$ cat src/rtl/branch_target_predictor.sv
// Direct-mapped branch target buffer with per-entry saturating direction counters.
// Combinational lookup from the fetch PC; registered training from resolved branches.
module branch_target_predictor #(
  parameter int unsigned ENTRIES = 8,
  parameter int unsigned CTR_W   = 2,
  parameter int unsigned CNT_W   = 16
) (
  input  logic             CLK,
  input  logic             nRST,
  input  logic [31:0]      pc,
  output logic             pred_taken,
  output logic [31:0]      pred_target,
  input  logic             upd_valid,
  input  logic [31:0]      upd_pc,
  input  logic             upd_taken,
  input  logic [31:0]      upd_target,
  input  logic             upd_pred_taken,
  output logic [CNT_W-1:0] correct_cnt,
  output logic [CNT_W-1:0] wrong_cnt
);

  localparam int unsigned IDX_W       = $clog2(ENTRIES);
  localparam int unsigned TAG_W       = 30 - IDX_W;
  localparam int unsigned CtrWeakTInt = 1 << (CTR_W - 1);
  localparam logic [CTR_W-1:0] CtrWeakT  = CTR_W'(CtrWeakTInt);
  localparam logic [CTR_W-1:0] CtrWeakNt = CTR_W'(CtrWeakTInt - 1);
  localparam logic [CTR_W-1:0] CtrMax    = {CTR_W{1'b1}};

  logic             r_valid  [ENTRIES];
  logic [TAG_W-1:0] r_tag    [ENTRIES];
  logic [31:0]      r_target [ENTRIES];
  logic [CTR_W-1:0] r_ctr    [ENTRIES];
  logic [CNT_W-1:0] r_correct;
  logic [CNT_W-1:0] r_wrong;

  logic [IDX_W-1:0] w_idx;
  logic [TAG_W-1:0] w_tag;
  logic             w_hit;
  logic [IDX_W-1:0] w_u_idx;
  logic [TAG_W-1:0] w_u_tag;
  logic             w_u_hit;
  logic [CTR_W-1:0] w_ctr_cur;
  logic [CTR_W-1:0] w_ctr_nxt;
  logic             w_wr_ctr;
  logic             w_wr_tgt;
  logic             w_alloc;
  logic             w_unused_bits;

  // Byte-offset bits of word-aligned addresses carry no information.
  assign w_unused_bits = ^{pc[1:0], upd_pc[1:0]};

  // Lookup path: reads pre-update state, no bypass from the update port.
  assign w_idx       = pc[IDX_W+1:2];
  assign w_tag       = pc[31:IDX_W+2];
  assign w_hit       = r_valid[w_idx] && (r_tag[w_idx] == w_tag);
  assign pred_taken  = w_hit && r_ctr[w_idx][CTR_W-1];
  assign pred_target = pred_taken ? r_target[w_idx] : (pc + 32'd4);

  assign w_u_idx   = upd_pc[IDX_W+1:2];
  assign w_u_tag   = upd_pc[31:IDX_W+2];
  assign w_u_hit   = r_valid[w_u_idx] && (r_tag[w_u_idx] == w_u_tag);
  assign w_ctr_cur = r_ctr[w_u_idx];

  always_comb begin
    w_ctr_nxt = w_ctr_cur;
    w_wr_ctr  = 1'b0;
    w_wr_tgt  = 1'b0;
    w_alloc   = 1'b0;
    if (upd_valid) begin
      if (w_u_hit) begin
        w_wr_ctr = 1'b1;
        if (upd_taken) begin
          w_wr_tgt = 1'b1;
          if (w_ctr_cur != CtrMax) w_ctr_nxt = w_ctr_cur + CTR_W'(1);
        end else begin
          if (w_ctr_cur != '0) w_ctr_nxt = w_ctr_cur - CTR_W'(1);
        end
      end else if (upd_taken) begin
        w_alloc = 1'b1;
      end
    end
  end

  always_ff @(posedge CLK or negedge nRST) begin
    if (!nRST) begin
      for (int i = 0; i < int'(ENTRIES); i++) begin
        r_valid[i]  <= 1'b0;
        r_tag[i]    <= '0;
        r_target[i] <= '0;
        r_ctr[i]    <= CtrWeakNt;
      end
    end else begin
      if (w_alloc) begin
        r_valid[w_u_idx]  <= 1'b1;
        r_tag[w_u_idx]    <= w_u_tag;
        r_target[w_u_idx] <= upd_target;
        r_ctr[w_u_idx]    <= CtrWeakT;
      end else if (w_wr_ctr) begin
        r_ctr[w_u_idx] <= w_ctr_nxt;
        if (w_wr_tgt) r_target[w_u_idx] <= upd_target;
      end
    end
  end

  // Accuracy statistics saturate rather than wrap.
  always_ff @(posedge CLK or negedge nRST) begin
    if (!nRST) begin
      r_correct <= '0;
      r_wrong   <= '0;
    end else if (upd_valid) begin
      if (upd_pred_taken == upd_taken) begin
        if (r_correct != {CNT_W{1'b1}}) r_correct <= r_correct + CNT_W'(1);
      end else begin
        if (r_wrong != {CNT_W{1'b1}}) r_wrong <= r_wrong + CNT_W'(1);
      end
    end
  end

  assign correct_cnt = r_correct;
  assign wrong_cnt   = r_wrong;

endmodule
$ cat config.mk
export PLATFORM = ihp-sg13g2
export DESIGN_NAME = branch_target_predictor
export DESIGN_NICKNAME = d
export VERILOG_FILES = /design/src/rtl/branch_target_predictor.sv
export SDC_FILE = /design/constraint.sdc
export NUM_CORES = 1
export LEC_CHECK = 0
export BUFFER_PORTS_ARGS = -buffer_cell sg13g2_buf_2
export CAP_MARGIN = 15
export CORE_MARGIN = 30
export CORE_UTILIZATION = 30
export CTS_CLUSTER_SIZE = 4
export DETAILED_ROUTE_END_ITERATION = 7
export PLACE_DENSITY = 0.51
export SYNTH_ARGS = -nofsm -noshare
export SYNTH_HDL_FRONTEND = slang
export SYNTH_SLANG_ARGS = --single-unit
$ cat constraint.sdc
create_clock -name CLK -period 2.9 [get_ports CLK]
set_clock_uncertainty 0.1 [all_clocks]
set_input_delay 0.145 -clock CLK [delete_from_list [all_inputs] [get_ports CLK]]
set_output_delay 0.145 -clock CLK [all_outputs]
set_load 0.1 [all_outputs]
$ cat ihp-sg13g2_excerpts/config.mk
# Some lines of ihp-sg13g2/config.mk
# A value set with ?= is a default, which the design's own settings replace.
export DONT_USE_CELLS += \
sg13g2_lgcp_1 \
sg13g2_sighold \
sg13g2_slgcp_1 \
sg13g2_dfrbp_2
export MIN_ROUTING_LAYER    ?= Metal2
export MAX_ROUTING_LAYER    ?= Metal5
$ cat ihp-sg13g2_excerpts/tech.lef
# Some lines of ihp-sg13g2/lef/sg13g2_tech.lef
LAYER Metal2
  TYPE ROUTING ;
  DIRECTION VERTICAL ;
  PITCH 0.48 ;
  WIDTH 0.20 ;
END Metal2
LAYER Metal3
  TYPE ROUTING ;
  DIRECTION HORIZONTAL ;
  PITCH 0.42 ;
  WIDTH 0.20 ;
END Metal3
LAYER Metal4
  TYPE ROUTING ;
  DIRECTION VERTICAL ;
  PITCH 0.48 ;
  WIDTH 0.20 ;
END Metal4
LAYER Metal5
  TYPE ROUTING ;
  DIRECTION HORIZONTAL ;
  PITCH 0.42 ;
  WIDTH 0.20 ;
END Metal5
# Some lines of ihp-sg13g2/lef/sg13g2_stdcell.lef
SITE CoreSite
  CLASS CORE ;
  SIZE 0.48 BY 3.78 ;
END CoreSite
$ cat ihp-sg13g2_excerpts/setRC.tcl
# Some lines of ihp-sg13g2/setRC.tcl
# Resistance in kohm and capacitance in pF, per um of wire. Final timing uses extracted values instead.
set_layer_rc -layer Metal2 -resistance 2.53519E-03 -capacitance 1.69121E-04
set_layer_rc -layer Metal3 -resistance 1.54329E-03 -capacitance 1.82832E-04
set_layer_rc -layer Metal4 -resistance 6.31424E-04 -capacitance 1.66454E-04
set_layer_rc -layer Metal5 -resistance 6.84051E-04 -capacitance 8.57431E-05
set_wire_rc -signal -resistance 2.07259E-03 -capacitance 1.73072E-04
set_wire_rc -clock -resistance 2.48603E-03 -capacitance 1.44812E-04
$ cat ihp-sg13g2_excerpts/cells.lib
/* Excerpt of the cell library that the flow read, with its values unchanged. It holds, for a
   selection of cell families, the type with the most total area after synthesis of the first run.
   It also covers part of the worst setup path after synthesis of the first run. Delay tables are
   given for some arcs of that path. The other tables are samples, cut to their first index points.
   Other cells, attributes and tables are omitted. */
/* ihp-sg13g2/lib/sg13g2_stdcell_typ_1p20V_25C.lib */
library (sg13g2_stdcell_typ_1p20V_25C) {
  delay_model : table_lookup;
  capacitive_load_unit (1,pf);
  leakage_power_unit : "1pW";
  time_unit : "1ns";
  voltage_unit : "1V";
  input_threshold_pct_fall : 50;
  input_threshold_pct_rise : 50;
  nom_temperature : 25;
  nom_voltage : 1.2;
  output_threshold_pct_fall : 50;
  output_threshold_pct_rise : 50;
  slew_lower_threshold_pct_fall : 20;
  slew_lower_threshold_pct_rise : 20;
  slew_upper_threshold_pct_fall : 80;
  slew_upper_threshold_pct_rise : 80;
  operating_conditions (sg13g2_stdcell_typ_1p20V_25C) {
    process : 1;
    temperature : 25;
    voltage : 1.2;
  }
  power_lut_template (POWER_7x7ds1) {
    variable_1 : input_transition_time;
    variable_2 : total_output_net_capacitance;
  }
  lu_table_template (TIMING_DELAY_7x7ds1) {
    variable_1 : input_net_transition;
    variable_2 : total_output_net_capacitance;
  }
  power_lut_template (passive_POWER_7x1ds1) {
    variable_1 : input_transition_time;
  }
  cell (sg13g2_buf_2) {
    area : 9.072;
    pin (X) {
      direction : "output";
      function : "A";
      max_capacitance : 0.6;
      timing () {
        related_pin : "A";
        timing_sense : positive_unate;
        timing_type : combinational;
        cell_rise (TIMING_DELAY_7x7ds1) {
          index_1 ("0.0186, 0.0966, 0.174, 0.3294, 0.6408, 1.263, 2.5074");
          index_2 ("0.001, 0.0468, 0.078, 0.1296, 0.216, 0.36, 0.6");
          values ( \
            "0.0560683, 0.126202, 0.169967, 0.241918, 0.362315, 0.562233, 0.895548", \
            "0.0935084, 0.164723, 0.20844, 0.280341, 0.400506, 0.601202, 0.934418", \
            "0.117733, 0.190429, 0.234213, 0.306203, 0.42641, 0.626761, 0.960431", \
            "0.152792, 0.229717, 0.272788, 0.344359, 0.46425, 0.664215, 0.997503", \
            "0.200937, 0.287749, 0.330368, 0.401223, 0.520785, 0.719891, 1.05289", \
            "0.26609, 0.368462, 0.411913, 0.48229, 0.601108, 0.800279, 1.13212", \
            "0.354724, 0.48041, 0.528316, 0.600564, 0.719995, 0.917843, 1.24889" \
          );
        }
      }
    }
    pin (A) {
      direction : "input";
      capacitance : 0.00261926;
      rise_capacitance : 0.002663;
      fall_capacitance : 0.00257552;
    }
  }
  cell (sg13g2_dfrbpq_1) {
    area : 48.9888;
    cell_leakage_power : 510.516;
    pin (Q) {
      direction : "output";
      function : "IQ";
      max_capacitance : 0.3;
    }
    pin (CLK) {
      direction : "input";
      capacitance : 0.00276968;
      rise_capacitance : 0.00296935;
      fall_capacitance : 0.00253673;
      internal_power () {
        rise_power (passive_POWER_7x1ds1) {
          index_1 ("0.0186, 0.0966, 0.174");
          values ( \
            "0.0110468, 0.0106605, 0.0106869" \
          );
        }
      }
    }
    pin (D) {
      direction : "input";
      capacitance : 0.00141962;
      rise_capacitance : 0.00140953;
      fall_capacitance : 0.00142972;
    }
    pin (RESET_B) {
      direction : "input";
      capacitance : 0.00508666;
      rise_capacitance : 0.00509659;
      fall_capacitance : 0.00507838;
    }
    ff (IQ,IQN) {
      clear : "RESET_B'";
      clocked_on : "CLK";
      next_state : "D";
    }
  }
  cell (sg13g2_inv_1) {
    area : 5.4432;
    pin (Y) {
      direction : "output";
      function : "!(A)";
      max_capacitance : 0.3;
      timing () {
        related_pin : "A";
        timing_sense : negative_unate;
        timing_type : combinational;
        cell_rise (TIMING_DELAY_7x7ds1) {
          index_1 ("0.0186, 0.0966, 0.174, 0.3294, 0.6408, 1.263, 2.5074");
          index_2 ("0.001, 0.0234, 0.039, 0.0648, 0.108, 0.18, 0.3");
          values ( \
            "0.0205647, 0.0848969, 0.128137, 0.199515, 0.318905, 0.518173, 0.849492", \
            "0.0398334, 0.127379, 0.172342, 0.243951, 0.363448, 0.563548, 0.894211", \
            "0.0494593, 0.16103, 0.211237, 0.285953, 0.405855, 0.604919, 0.93662", \
            "0.06145, 0.213087, 0.276414, 0.363301, 0.491278, 0.693125, 1.02497", \
            "0.0755205, 0.288689, 0.374069, 0.487653, 0.64212, 0.86334, 1.20383", \
            "0.0904964, 0.386189, 0.508826, 0.663145, 0.869187, 1.1435, 1.52963", \
            "0.103076, 0.507299, 0.680755, 0.904929, 1.19043, 1.56201, 2.05537" \
          );
        }
      }
    }
    pin (A) {
      direction : "input";
      capacitance : 0.00286745;
      rise_capacitance : 0.0029192;
      fall_capacitance : 0.00281571;
    }
  }
  cell (sg13g2_mux2_1) {
    area : 18.144;
    cell_leakage_power : 246.339;
    pin (X) {
      direction : "output";
      function : "(!S*A0)+(S*A1)";
      max_capacitance : 0.3;
      timing () {
        related_pin : "A1";
        timing_sense : positive_unate;
        timing_type : combinational;
        cell_fall (TIMING_DELAY_7x7ds1) {
          index_1 ("0.0186, 0.0966, 0.174, 0.3294, 0.6408, 1.263, 2.5074");
          index_2 ("0.001, 0.0234, 0.039, 0.0648, 0.108, 0.18, 0.3");
          values ( \
            "0.0969935, 0.171768, 0.209285, 0.267736, 0.364094, 0.52397, 0.790293", \
            "0.128675, 0.204437, 0.242149, 0.300674, 0.397011, 0.557194, 0.823168", \
            "0.152699, 0.230586, 0.268573, 0.327502, 0.423945, 0.58401, 0.850178", \
            "0.188545, 0.271794, 0.310339, 0.370033, 0.467021, 0.627078, 0.893433", \
            "0.239042, 0.332715, 0.372456, 0.432614, 0.529993, 0.690466, 0.957403", \
            "0.306832, 0.41617, 0.459313, 0.521213, 0.618894, 0.779639, 1.04617", \
            "0.400154, 0.532625, 0.581955, 0.649399, 0.748703, 0.910653, 1.17651" \
          );
        }
      }
      internal_power () {
        related_pin : "S";
        rise_power (POWER_7x7ds1) {
          index_1 ("0.0186, 0.0966, 0.174");
          index_2 ("0.001, 0.0234, 0.039");
          values ( \
            "0.00907677, 0.00945737, 0.00948487", \
            "0.00898543, 0.00934673, 0.00940513", \
            "0.00895423, 0.00924473, 0.00930633" \
          );
        }
      }
    }
    pin (A0) {
      direction : "input";
      capacitance : 0.00278055;
      rise_capacitance : 0.00282301;
      fall_capacitance : 0.00273808;
    }
    pin (A1) {
      direction : "input";
      capacitance : 0.00288461;
      rise_capacitance : 0.0029269;
      fall_capacitance : 0.00284232;
    }
    pin (S) {
      direction : "input";
      capacitance : 0.00505031;
      rise_capacitance : 0.00509659;
      fall_capacitance : 0.00500403;
    }
  }
  cell (sg13g2_xnor2_1) {
    area : 14.5152;
    cell_leakage_power : 194.767;
    pin (Y) {
      direction : "output";
      function : "!(A^B)";
      max_capacitance : 0.3;
    }
    pin (A) {
      direction : "input";
      capacitance : 0.00562179;
      rise_capacitance : 0.00565498;
      fall_capacitance : 0.0055886;
    }
    pin (B) {
      direction : "input";
      capacitance : 0.00508831;
      rise_capacitance : 0.00510961;
      fall_capacitance : 0.00506701;
    }
  }
}
; Word-level counts from Yosys, hierarchy flattened
; Index checks and enable logic that the tools add are counted.
[totals]
reg_bits = 528
word_cells = 115
[op_classes]
addsub = 5
magnitude_cmp = 3
n_eq_ne = 6
mux = 50
n_bitwise = 7
reduce_logical = 10
[op_table]
columns = cell, n
row1 = 256-bit 2-to-1 mux, 3
row2 = 256-bit bitwise mux, 1
row3 = 216-bit bitwise mux, 1
row4 = 27-bit binary-select mux with 3-bit select, 2
row5 = 27-bit 2-to-1 mux, 5
row6 = 32-bit 2-to-1 mux, 4
row7 = 32-bit binary-select mux with 3-bit select, 1
row8 = 32-bit demux with 3-bit select, 1
row9 = 27-bit demux with 3-bit select, 1
row10 = 27-bit == test, 2
row11 = "16-bit by 1-bit adder with 16-bit output, second input constant", 2
row12 = "32-bit by 3-bit adder with 32-bit output, second input constant", 1
row13 = 16-bit 2-to-1 mux, 2
row14 = "16-bit != test, second input constant", 2
row15 = 2-bit 2-to-1 mux, 10
row16 = 16-bit bitwise mux, 1
row17 = 8-bit bitwise OR, 2
row18 = 2-bit binary-select mux with 3-bit select, 2
row19 = 1-bit 2-to-1 mux, 12
row20 = 8-bit bitwise AND, 1
row21 = "4-bit greater-or-equal comparator, second input constant", 2
row22 = 3-bit inverter with 4-bit output, 2
row23 = 8-bit inverter, 1
row24 = 1-bit binary-select mux with 3-bit select, 2
row25 = 12 further kinds, 18

; Logic depth before layout (Yosys ltp)
; Gate-level depths: netlist of the first run.
[logic_depth]
depth_word = 12
depth_mapped = 16

; Worst setup path before layout of the first run
; Ideal clock, no wire load.
[synth_path]
kind = input -> output
startpoint = input port pc[3]
endpoint = output port pred_target[6]
arrival_time_ns = 2.531
required_time_ns = 2.655
setup_slack_ns = 0.124
path_stages = 14
n_path_buf = 5
cell_sequence = buf_4 -> buf_8 -> mux4_1 -> mux2_1 -> xnor2_1 -> nand4_1 -> nor4_1 -> buf_2 -> nand2_2 -> inv_1 -> buf_8 -> buf_8 -> a21oi_1 -> a221oi_1
[synth_between]
elab_chain_cells = 8
elab_cells_between_ends = 18
[synth_rtl]
columns = item, line_no
row1 = from (decl), 10  ; input logic [31:0] pc,
row2 = 3-bit inverter with 4-bit output (not written as such), "55, 56, 57"
row3 = 27-bit binary-select mux with 3-bit select, 55  ; assign w_hit = r_valid[w_idx] && (r_tag[w_idx] == w_tag);
row4 = 27-bit 2-to-1 mux (not written as such) (2 in a row), 55
row5 = 27-bit == test, 55
row6 = 1-bit logical AND, 55
row7 = 1-bit logical AND, 56  ; assign pred_taken = w_hit && r_ctr[w_idx][CTR_W-1];
row8 = 32-bit 2-to-1 mux *, 57  ; assign pred_target = pred_taken ? r_target[w_idx] : (pc + 32'd4);
row9 = to (decl), 12  ; output logic [31:0] pred_target,
; Every way passes the cells marked *; elsewhere a longest branch is shown, timed or not. The select of a mux whose other input is x is not followed.

; Worst setup path after layout of the first run
[layout_path]
startpoint = input port pc[2]
endpoint = output port pred_target[8]
; The elaborated chain is that of the path after synthesis.

; Use of the excerpt's cells after synthesis of the first run
[synth_cell_usage]
columns = cell_type, n, area_um2
row1 = dfrbpq_1, 528, 25866.1
row2 = mux2_1, 586, 10632.4
row3 = xnor2_1, 74, 1074.1
row4 = buf_2, 35, 317.5
row5 = inv_1, 33, 179.6
row6 = other types (31), 841, 13459.0
row7 = total, 2097, 51528.7

; Cell delays on the worst setup path before layout of the first run
; Ideal clock, no wire load.
[synth_launch]
kind = input -> output
port_arrival_ns = 0.1450
[synth_path_arcs]
columns = cell_type, arc, edge_in_out, in_slew_ns, fanout, output_load_pF, arc_delay_ns, out_arrival_ns
row1 = buf_4, A to X, rise to rise, 0.0000, 9, 0.0647, 0.1127, 0.2577
row2 = buf_8, A to X, rise to rise, 0.0792, 10, 0.0983, 0.1238, 0.3815
row3 = mux4_1, S0 to X, rise to fall, 0.0631, 1, 0.0028, 0.2241, 0.6056
row4 = mux2_1, A1 to X, fall to fall, 0.0381, 1, 0.0051, 0.1185, 0.7241
row5 = xnor2_1, B to Y, fall to rise, 0.0414, 1, 0.0031, 0.0682, 0.7924
row6 = nand4_1, D to Y, rise to fall, 0.0621, 1, 0.0030, 0.1135, 0.9059
row7 = nor4_1, B to Y, fall to rise, 0.0776, 1, 0.0027, 0.1498, 1.0557
row8 = buf_2, A to X, rise to rise, 0.1132, 7, 0.0232, 0.1334, 1.1891
row9 = nand2_2, A to Y, rise to fall, 0.0608, 5, 0.0140, 0.0708, 1.2599
row10 = inv_1, A to Y, fall to rise, 0.0598, 1, 0.0087, 0.0571, 1.3170
row11 = buf_8, A to X, rise to rise, 0.0505, 8, 0.0338, 0.0842, 1.4012
row12 = buf_8, A to X, rise to rise, 0.0316, 10, 0.0377, 0.0766, 1.4778
row13 = a21oi_1, A1 to Y, rise to fall, 0.0326, 1, 0.0030, 0.0532, 1.5310
row14 = a221oi_1, A2 to Y, fall to rise, 0.0406, 1, 0.1000, 1.0002, 2.5312
[synth_capture]
arrival_time_ns = 2.5312
required_time_ns = 2.6550
setup_slack_ns = 0.1238

==> summary.md, run 1 <==
| Metric | Value |
|---|---|
| WP data arrival | `2460 ps` |
| Clock Tree Buf Depth | `4` |
| Filler cells | `9936` |
| DRC | `0` |
| Synth unique cells | `36` |
| Overall Global Routing Usage | `7.14%` |
| Drt first pass iters | `4` |
| Chip height | `474 um` |
| Maxcap violations | `0` |
| # H-tree levels | `5` |
| Sequential area share after synthesis | `50.2%` |
| Flop pwr share | `44.3%` |
| Initial DRC count | `907` |
| CP Max Fanout | `8` |
| Most frequent cells in the layout | `mux2_1 (586), dfrbpq_1 (528), buf_1 (238), buf_16 (231), buf_2 (178)` |
| Mapped Cells | `2097` |
| Syn. warnings | `1` |
| CP bufs+invs | `8` |
| Initial Utilization | `30.2%` |
| DP Worst Slack | `-81.0 ps` |
| Routability cong. | `0.511` |
| Yosys reg bits | `528` |
| Via count | `18707` |
| Wire per inst | `47.9 um` |
| Via/cell ratio | `7.13` |
| Fin area | `64500 sq um` |
| Crit end category | `primary output` |
| Die Wd | `474 um` |
| Slowest cell on crit path | `buf_1` |
| Relative slew slack | `82.1%` |
| Combinational share of power | `11.9%` |
| Most common cell after layout, fill and taps aside | `mux2_1` |
| Post-DP HPWL | `95.3 mm` |
| Syn_area_per_cell | `24.6 sq um` |
| Final WS setup | `197 ps` |
| Clk slew on worst S/H paths | `20 ps` |
| Num tapcells | `0` |
| Net Count, Synth | `2198` |
| Area post-placement | `55000 sq um` |
| Slew @ Worst Pin | `450 ps` |
| Rows | `109` |
| Final Max Tran Viols | `0` |
| Core area | `170000 sq um` |
| F_max | `370 MHz` |
| First-pass GRT wire length | `179 mm` |
| Setup_tns | `0 ps` |
| PwrDens | `443 nW/um^2` |
| Cell chain of the critical path | `buf_2 -> buf_8 -> buf_4 -> buf_2 -> buf_2 -> buf_1 -> buf_1 -> mux4_1 -> mux2_1 -> nand2_1 -> o21ai_1 -> buf_16` |
| Clock Sinks | `528` |
| Hold crit path type | `in -> reg` |
| Critical path launch point type | `input pin` |
| Nets | `2723` |
| DP Cell Count | `2375` |
| CTS root buffer | `buf_16` |
| IO Port Bufs | `163` |
| Initial antenna violation count | `0` |
| Cell family with most CP delay | `buffers and inverters` |
| Share of cells above drive strength 1 | `18.5%` |
| Required time worst endpoint | `2650 ps` |
| DIE AREA | `225000 sq um` |
| Largest net degree at the start of global routing | `17` |
| Vias in the first global route | `20533` |
| Netlist Area Pre-Place | `51500 sq um` |
| Switching power | `5520 uW` |
| Clk pwr share | `43.9%` |
| # setup viols final | `0` |
| Ports | `166` |
| Kind of critical path | `in -> out` |
| Num CTS Buffers | `181` |
| Lkg Pwr | `7.27 uW` |
| P&R area growth vs syn | `25.2%` |
| Net Sw Frac | `19.3%` |
| Max-fanout violation count | `1` |
| Worst-Skew Late Latency | `410 ps` |
| Maximum VDD drop | `6620 uV` |
| Final wirelength | `126 mm` |
| Finished Layout Cells | `2624` |
| Max stage delay on crit path | `360 ps` |
| Grt ovf | `0` |
| Tmin final | `2700 ps` |
| CTS tree | `built` |
| Post-route ant nets | `0` |
| RSZ-0062 raised after global routing | `no` |
| Most frequent CP cell | `buf_2` |
| # diodes | `0` |
| Hold Fails Final Rpt | `0` |
| P_int | `23000 uW` |
| Fin crit share | `93.2%` |
| Status | `complete, but fails checks` |
| Failing checks | `max-fanout violations` |
| Total power | `28600 uW` |
## routing by layer
layer   up-vias  wire length [um]  global-route usage (%)
Metal3      277             59300                    12.2
Metal2     9140             64000                    16.5
Metal1     9281                 -                       -
Metal4        9              2110                   0.159
Metal5        -               186                  0.0301
## cells in the mapped netlist, drive strengths merged
| cell | count | area (sq um) |
|---|---|---|
| nor3 | 24 | 218 |
| nand2b | 19 | 172 |
| xnor2 | 74 | 1070 |
| a22oi | 7 | 75.9 |
| a21oi | 28 | 254 |
| and2 | 38 | 345 |
| and4 | 8 | 116 |
| nor2b | 18 | 171 |
| mux2 | 586 | 10600 |
| mux4 | 158 | 6020 |
| a221oi | 12 | 174 |
| nor2 | 65 | 472 |
| or3 | 1 | 12.7 |
| nand2 | 66 | 483 |
| or4 | 1 | 14.5 |
| xor2 | 33 | 479 |
| a21o | 7 | 88.9 |
| and3 | 8 | 102 |
| nand4 | 17 | 185 |
| nand3b | 13 | 165 |
| nand3 | 34 | 308 |
| buf | 239 | 3090 |
| inv | 36 | 201 |
| nor4 | 33 | 414 |
| dfrbpq | 528 | 25900 |
| or2 | 3 | 27.2 |
| o21ai | 41 | 372 |
## tightest hold or removal path, delay by kind of cell
kind / cells / cell delay [ps]
AO/OA/AOI/OAI: 1 / 70
XOR/XNOR: 1 / 100
buffers and inverters: 1 / 80
AND/OR/NAND/NOR: 1 / 120
## metrics by stage
step	utilization, %	hold WS, ps
6_report	37.8	72.1
5_1_grt	37.8	48.2
4_1_cts	37.8	14.8
3_5_place_dp	32.3	178
3_3_place_gp	32.3	178
2_1_floorplan	-	142
## sequential cells by signal (all words and copies together), names as in the netlist
signal       count
r_tag          216
correct_cnt     16
r_ctr           16
wrong_cnt       16
r_target       256
r_valid          8
## kinds of logic after synthesis
kind of cell	share of synthesized area (%)
muxes	32.3
DFF	50.2
and+or+nand+nor	6.22
buffers and inverters	6.38
xor gates and xnor gates	3.01
AOI/OAI and AO/OA	1.87
## repair_timing
item / 4_1_cts / 5_1_grt
pin swaps: 3 / 4
setup buffers: 2 / 2
endpoints found under the setup margin: 31 / 24
gates resized for setup: 3 / 10
hold endpoints to repair: 445 / 0
hold buffers: 60 / 0
## worst paths after layout
kind,from,end,slack [ps],cells past startpoint
max in group asynchronous,nRST,wrong_cnt[10]$_DFFE_PN0P_,1660,5
max reg2reg,r_tag[127]$_DFFE_PN0P_,r_tag[152]$_DFFE_PN0P_,510,13
min in group asynchronous,nRST,correct_cnt[10]$_DFFE_PN0P_,120,2
min,upd_taken,correct_cnt[14]$_DFFE_PN0P_,70,4
max,pc[2],pred_target[8],200,12
min reg2reg,correct_cnt[11]$_DFFE_PN0P_,correct_cnt[11]$_DFFE_PN0P_,180,1
## final cells by class
type	count	area [sq um]	area share, %
clock buffer	185	8390	13.0
inverter	36	207	0.321
multi-input combinational	1294	22400	34.7
sequential	528	25900	40.1
timing repair buffer	581	7630	11.8
## power groups by stage
stage	logic, uW	registers [uW]	clock network (uW)
after floorplan	2220	12700	0
after global placement	3290	12600	0
after detailed placement	3320	12700	0
after CTS	3410	12600	12600
after global routing	3620	12800	12900
final	3380	12600	12500
Note: power is estimated with default switching activity, not from simulation.
==> run 2, diff against run 1 <==
ABC_AREA = 1   (was unset)
==> run 2 against run 1 <==
Effect of this change: the run still ends with max-fanout violations unresolved; total power fell by 3.1%; critical endpoint is now r_tag[194]$_DFFE_PN0P_; first-iteration DRC count increased by 53%; utilization is 2.0 points higher; setup slack got worse by 43 ps.
==> summary.md, run 2 <==
| Metric | Value |
|---|---|
| Status | `complete, but fails checks` |
| Failing checks | `max-fanout violations` |
| R2R depth | `15` |
| Top post-synthesis cells by count | `nand2_1 (656), dfrbpq_1 (528), o21ai_1 (458), a22oi_1 (234), buf_1 (198)` |
| Worst setup startpoint | `upd_pc[3]` |
| Drt first pass iters | `5` |
| Crit end category | `flip-flop` |
| Core area | `155000 sq um` |
| CP Max Fanout | `8` |
| Most frequent cells in the layout | `nand2_1 (648), dfrbpq_1 (525), o21ai_1 (458), buf_1 (356), a22oi_1 (234)` |
| Final wirelength | `135 mm` |
| IO Port Bufs | `163` |
| Largest net degree at the start of global routing | `17` |
| Worst-Skew Late Latency | `400 ps` |
| Netlist Area Pre-Place | `47000 sq um` |
| CTS tree | `built` |
| Synth unique cells | `34` |
| Kind of critical path | `in -> reg` |
| Vias in the first global route | `24968` |
| DIE AREA | `208000 sq um` |
| Proportion of netlist area held by the largest area contributor | `55.1%` |
| Maxcap violations | `0` |
| Filler cells | `9498` |
| WP data arrival | `2910 ps` |
| Post-DP HPWL | `103 mm` |
| Clock Tree Buf Depth | `4` |
| Share of cells above drive strength 1 | `15.0%` |
| Maximum VDD drop | `23900 uV` |
| Clock Sinks | `528` |
| First-pass GRT wire length | `195 mm` |
| Reg2reg end | `r_tag[194]$_DFFE_PN0P_` |
| Reg2Reg Setup Slack | `650 ps` |
| Yosys reg bits | `528` |
| Cell family with most CP delay | `buffers and inverters` |
| Post-synth top area cell | `dfrbpq_1` |
| CTS root buffer | `buf_16` |
| # setup viols final | `0` |
| Hold crit path type | `in -> reg` |
| Net Count, Synth | `3050` |
| Chip height | `456 um` |
| P&R area growth vs syn | `31.8%` |
| Relative slew slack | `70.9%` |
| Sequential area share after synthesis | `55.1%` |
| Die Wd | `456 um` |
| RSZ-0062 raised after global routing | `yes` |
| Post-layout util | `39.8%` |
| Syn. warnings | `1` |
| DRC | `0` |
| Most flops, register | `r_target` |
| Hold Fails Final Rpt | `0` |
| # H-tree levels | `5` |
| Rows | `104` |
| Final Max Tran Viols | `0` |
| Num CTS Buffers | `181` |
| Tmin final | `2750 ps` |
| Synth top area cells | `dfrbpq_1 (55%), nand2_1 (10%), o21ai_1 (8.9%)` |
| RR Startpoint | `r_tag[199]$_DFFE_PN0P_` |
| DP Worst Slack | `-85.4 ps` |
| Syn_area_per_cell | `15.9 sq um` |
| Critical path launch point type | `input pin` |
| Wire per inst | `37.3 um` |
| Lkg Pwr | `6.35 uW` |
| Mapped Cells | `2949` |
| Number of flip-flops in the largest register | `256` |
| Slowest cell on crit path | `dlygate4sd3_1` |
| CP bufs+invs | `10` |
| Initial antenna violation count | `1` |
| Critical path endpoint | `r_tag[194]$_DFFE_PN0P_` |
| Max-fanout violation count | `1` |
| Grt ovf | `0` |
| Ports | `166` |
| F_max | `364 MHz` |
| Via/cell ratio | `6.76` |
| Clk slew on worst S/H paths | `20 ps` |
| Most frequent cell after synthesis | `nand2_1` |
| Most common cell after layout, fill and taps aside | `nand2_1` |
| Initial DRC count | `1384` |
| # diodes | `0` |
| Total power | `27700 uW` |
| Cell chain of the critical path | `dlygate4sd3_1 -> buf_2 -> inv_1 -> nor3_1 -> buf_4 -> buf_1 -> a22oi_1 -> nand4_1 -> buf_1 -> o21ai_1 -> nor4_1 -> nand3_1 -> nand2b_1 -> buf_2 -> nand2_1 -> inv_2 -> nand2_1 -> buf_8 -> buf_1 -> nand2_1 -> o21ai_1` |
| Via count | `24445` |
| Fin crit share | `94.7%` |
| Initial Utilization | `30.2%` |
| CP Depth | `21` |
| Synth Flop Type | `dfrbpq_1` |
| Nets | `3715` |
| Max stage delay on crit path | `390 ps` |
| Required time worst endpoint | `3060 ps` |
| Worst hold slack | `62.3 ps` |
| Top flop regs | `r_target (256), r_tag (216)` |
| Final WS setup | `154 ps` |
| Slew @ Worst Pin | `729 ps` |
| Overall Global Routing Usage | `8.23%` |
| Num tapcells | `0` |
| Post-route ant nets | `0` |
| PwrDens | `447 nW/um^2` |
| Routability cong. | `0.510` |
-- run 2: report_power, final --
| part | total (uW) | internal [uW] | switching (uW) |
|---|---|---|---|
| sequential | 12500 | 11800 | 693 |
| combinational | 2650 | 1010 | 1640 |
| clock | 12500 | 9240 | 3290 |
-- run 2: stage by stage --
step / setup TNS, ps / instance area [sq um] / std cells
2_1_floorplan: -68.0 / 47000 / 2949
6_report: 0 / 61900 / 3616
3_5_place_dp: -707 / 52400 / 3375
5_1_grt: -312 / 61900 / 3616
4_1_cts: -14.0 / 61600 / 3605
3_3_place_gp: -453 / 52400 / 3375
-- run 2: logic make-up (layout without fill, tap and decap cells) --
family	after synthesis	after routing	synth area share, %
AND/OR/NAND/NOR	1065	1065	18.0
AO/OA/AOI/OAI	925	925	19.6
flip-flops	528	528	55.1
buffers and inverters	376	1043	5.53
XOR/XNOR	52	52	1.61
multiplexers	3	3	0.116
-- run 2: timing repair --
action / in CTS / in global routing
pin swaps: 7 / 17
hold endpoints to repair: 294 / 0
hold buffers: 43 / 0
setup buffers: 2 / 14
endpoints found under the setup margin: 32 / 105
gates resized for setup: 7 / 49
-- run 2: worst min-delay path by stage --
stage | depth (start not counted) | slack (ps) | endpoint | startpoint
finish | 4 | 60 | r_tag[183]$_DFFE_PN0P_ | upd_pc[26]
global route | 4 | 30 | r_tag[198]$_DFFE_PN0P_ | upd_pc[14]
CTS | 4 | 9 | wrong_cnt[15]$_DFFE_PN0P_ | upd_taken
detailed placement | 2 | 180 | r_target[5]$_DFFE_PN0P_ | r_target[5]$_DFFE_PN0P_
global placement | 2 | 180 | r_target[114]$_DFFE_PN0P_ | r_target[114]$_DFFE_PN0P_
floorplan | 0 | 140 | correct_cnt[0]$_DFFE_PN0P_ | nRST
-- run 2: area by class of cell --
cell class / instances / area (sq um) / share of cell area, %
Sequential cell: 528 / 25900 / 41.8
Inverter: 142 / 791 / 1.28
Multi-Input combinational cell: 2045 / 18600 / 30.1
Timing Repair Buffer: 716 / 8220 / 13.3
Clock buffer: 185 / 8390 / 13.6
-- run 2: metal layers --
metal	global-route usage, %	part of all wire (%)	routed length (um)	vias to the layer above
Metal5	0.0470	0.26	356	-
Metal4	0.293	3.5	4730	25
Metal3	14.4	48	64200	666
Metal2	18.5	49	65400	11707
Metal1	-	-	-	12047
-- run 2: worst min-delay path, stage by stage --
cell and delay (ps):
buf_2 70, inv_1 40, buf_1 170, o21ai_1 90
==> run 3, diff against run 2 <==
CORE_UTILIZATION = 55   (was 30)
PLACE_DENSITY = 0.81   (was 0.51)
==> run 3 against run 2 <==
Effect of this change: the flow finishes with violations (max-fanout violations, negative setup slack); non-clock buffer count is 1 higher; utilization is 33 points higher; die area is 40% lower; combinational power is 6% higher; clock power hardly changed; global-route usage is 5.9 points higher.
==> summary.md, run 3 (same netlist as run 2, synthesis figures left out) <==
| Metric | Value |
|---|---|
| Most frequent cells in the layout | `nand2_1 (643), dfrbpq_1 (521), o21ai_1 (458), buf_1 (374), a22oi_1 (234)` |
| Kind of critical path | `in -> out` |
| Most frequent CP cell | `nor3_2` |
| Final WS setup | `-34.9 ps` |
| Post-DP HPWL | `93.0 mm` |
| WP data arrival | `2690 ps` |
| Maximum VDD drop | `9230 uV` |
| Failing checks | `max-fanout violations, negative setup slack` |
| Cell chain of the critical path | `buf_16 -> nand2_2 -> nor3_2 -> nand4_1 -> nor3_2 -> nand4_1 -> nor3_2 -> nand4_1 -> nor3_2 -> nand3_1 -> nor3_2 -> nand3_1 -> nor3_2 -> buf_1 -> nand3_1 -> nand3_1 -> nand2_2 -> buf_16` |
| Initial DRC count | `2870` |
| Ports | `166` |
| Most flops, register | `r_target` |
| Slew @ Worst Pin | `398 ps` |
| Num tapcells | `0` |
| Status | `complete, but fails checks` |
| Grt ovf | `0` |
| Worst-Skew Late Latency | `400 ps` |
| Worst setup startpoint | `pc[2]` |
| IO Port Bufs | `163` |
| Number of flip-flops in the largest register | `256` |
| Slowest cell on crit path | `nand4_1` |
| Clk slew on worst S/H paths | `20 ps` |
| Maxcap violations | `0` |
| Drt first pass iters | `5` |
| Overall Global Routing Usage | `14.1%` |
| Relative slew slack | `84.1%` |
| PwrDens | `450 nW/um^2` |
| Required time worst endpoint | `2650 ps` |
| Vias in the first global route | `26271` |
| P&R area growth vs syn | `32.0%` |
| Routability cong. | `0.604` |
| RR Startpoint | `correct_cnt[0]$_DFFE_PN0P_` |
| Reg2Reg Setup Slack | `540 ps` |
| Wire per inst | `38.4 um` |
| Via/cell ratio | `7.76` |
| Area post-placement | `52500 sq um` |
| Chip height | `352 um` |
| Rows | `77` |
| Final wirelength | `139 mm` |
| Fin crit share | `101%` |
| CP Depth | `18` |
| RSZ-0062 raised after global routing | `yes` |
| # diodes | `0` |
| Final Max Tran Viols | `0` |
| Fin area | `62000 sq um` |
| Via count | `28071` |
| CP bufs+invs | `3` |
| Clock Tree Buf Depth | `4` |
| Num CTS Buffers | `181` |
| Total power | `27900 uW` |
| Lkg Pwr | `2.11 uW` |
| First-pass GRT wire length | `203 mm` |
| Max stage delay on crit path | `210 ps` |
| Reg2reg end | `correct_cnt[12]$_DFFE_PN0P_` |
| CP Max Fanout | `4` |
| Hold Fails Final Rpt | `0` |
| Cell family with most CP delay | `simple AND/OR/NAND/NOR gates` |
| # H-tree levels | `5` |
| Most common cell after layout, fill and taps aside | `nand2_1` |
| Crit end category | `primary output` |
| CTS tree | `built` |
| Nets | `3716` |
| Clock Sinks | `528` |
| Share of cells above drive strength 1 | `14.7%` |
| R2R depth | `20` |
| Critical path endpoint | `pred_target[31]` |
| Largest net degree at the start of global routing | `17` |
| Tmin final | `2930 ps` |
| DIE AREA | `124000 sq um` |
| F_max | `341 MHz` |
| Core area | `84900 sq um` |
| Max-fanout violation count | `1` |
| Initial antenna violation count | `0` |
| CTS root buffer | `buf_16` |
| Critical path launch point type | `input pin` |
| DRC | `0` |
| Post-route ant nets | `0` |
| Initial Utilization | `55.3%` |
| Top flop regs | `r_target (256), r_tag (216)` |
| Hold crit path type | `in -> reg` |
| # setup viols final | `2` |
| Die Wd | `352 um` |
run 3: worst min-delay path: cells and delay by family:
kind | cells | cell delay [ps]
buffers and inverters | 3 | 270
AO/OA/AOI/OAI | 1 | 90
run 3: per-stage QoR:
step                      setup WS [ps]  setup TNS, ps  util (%)  hold WS [ps]  instances
after floorplan                   -68.0          -68.0         -           142       2949
after global placement              175              0      61.8           177       3373
after CTS                          2.61              0      72.5          3.32       3599
after global routing               -145           -924      73.0          19.6       3617
final                             -34.9          -39.7      73.0          50.8       3617
after detailed placement            107              0      61.8           179       3373
run 3: metal layers:
metal / vias to the layer above / share of wire, % / global-route usage, % / wire length, um
Metal5: - / 0.90 / 0.133 / 1240
Metal4: 127 / 13 / 2.44 / 17900
Metal3: 2675 / 42 / 21.4 / 58900
Metal2: 13201 / 44 / 34.1 / 60700
Metal1: 12068 / - / - / -
run 3: area by class of cell:
type | instances | area [sq um]
multi-input cells | 2045 | 18600
repair buffers | 717 | 8320
fillers | 3141 | 23000
clock buffers | 185 | 8390
flip-flops and latches | 528 | 25900
inverters | 142 | 806
run 3: worst min-delay path by stage:
| stage | from | end | slack (ps) | cells after the start |
|---|---|---|---|---|
| global route | upd_pc[31] | r_tag[134]$_DFFE_PN0P_ | 20 | 4 |
| detailed placement | r_ctr[6]$_DFFE_PN1P_ | r_ctr[6]$_DFFE_PN1P_ | 180 | 2 |
| floorplan | nRST | correct_cnt[0]$_DFFE_PN0P_ | 140 | 0 |
| global placement | r_target[0]$_DFFE_PN0P_ | r_target[0]$_DFFE_PN0P_ | 180 | 2 |
| CTS | upd_pc[13] | r_tag[89]$_DFFE_PN0P_ | 3 | 4 |
| finish | upd_pc[31] | r_tag[134]$_DFFE_PN0P_ | 50 | 4 |
run 3: repair_timing:
item	in CTS	in global routing
cloned	0	0
endpoints found under the setup margin	2	176
hold endpoints to repair	278	0
setup buffers	0	19
gates resized for setup	2	59
hold buffers	41	0
pin swaps	0	27
run 3: report_power, final:
| part | switching (uW) | total (uW) | internal, uW |
|---|---|---|---|
| combinational | 1810 | 2810 | 1010 |
| sequential | 761 | 12600 | 11800 |
| clock | 3260 | 12500 | 9240 |
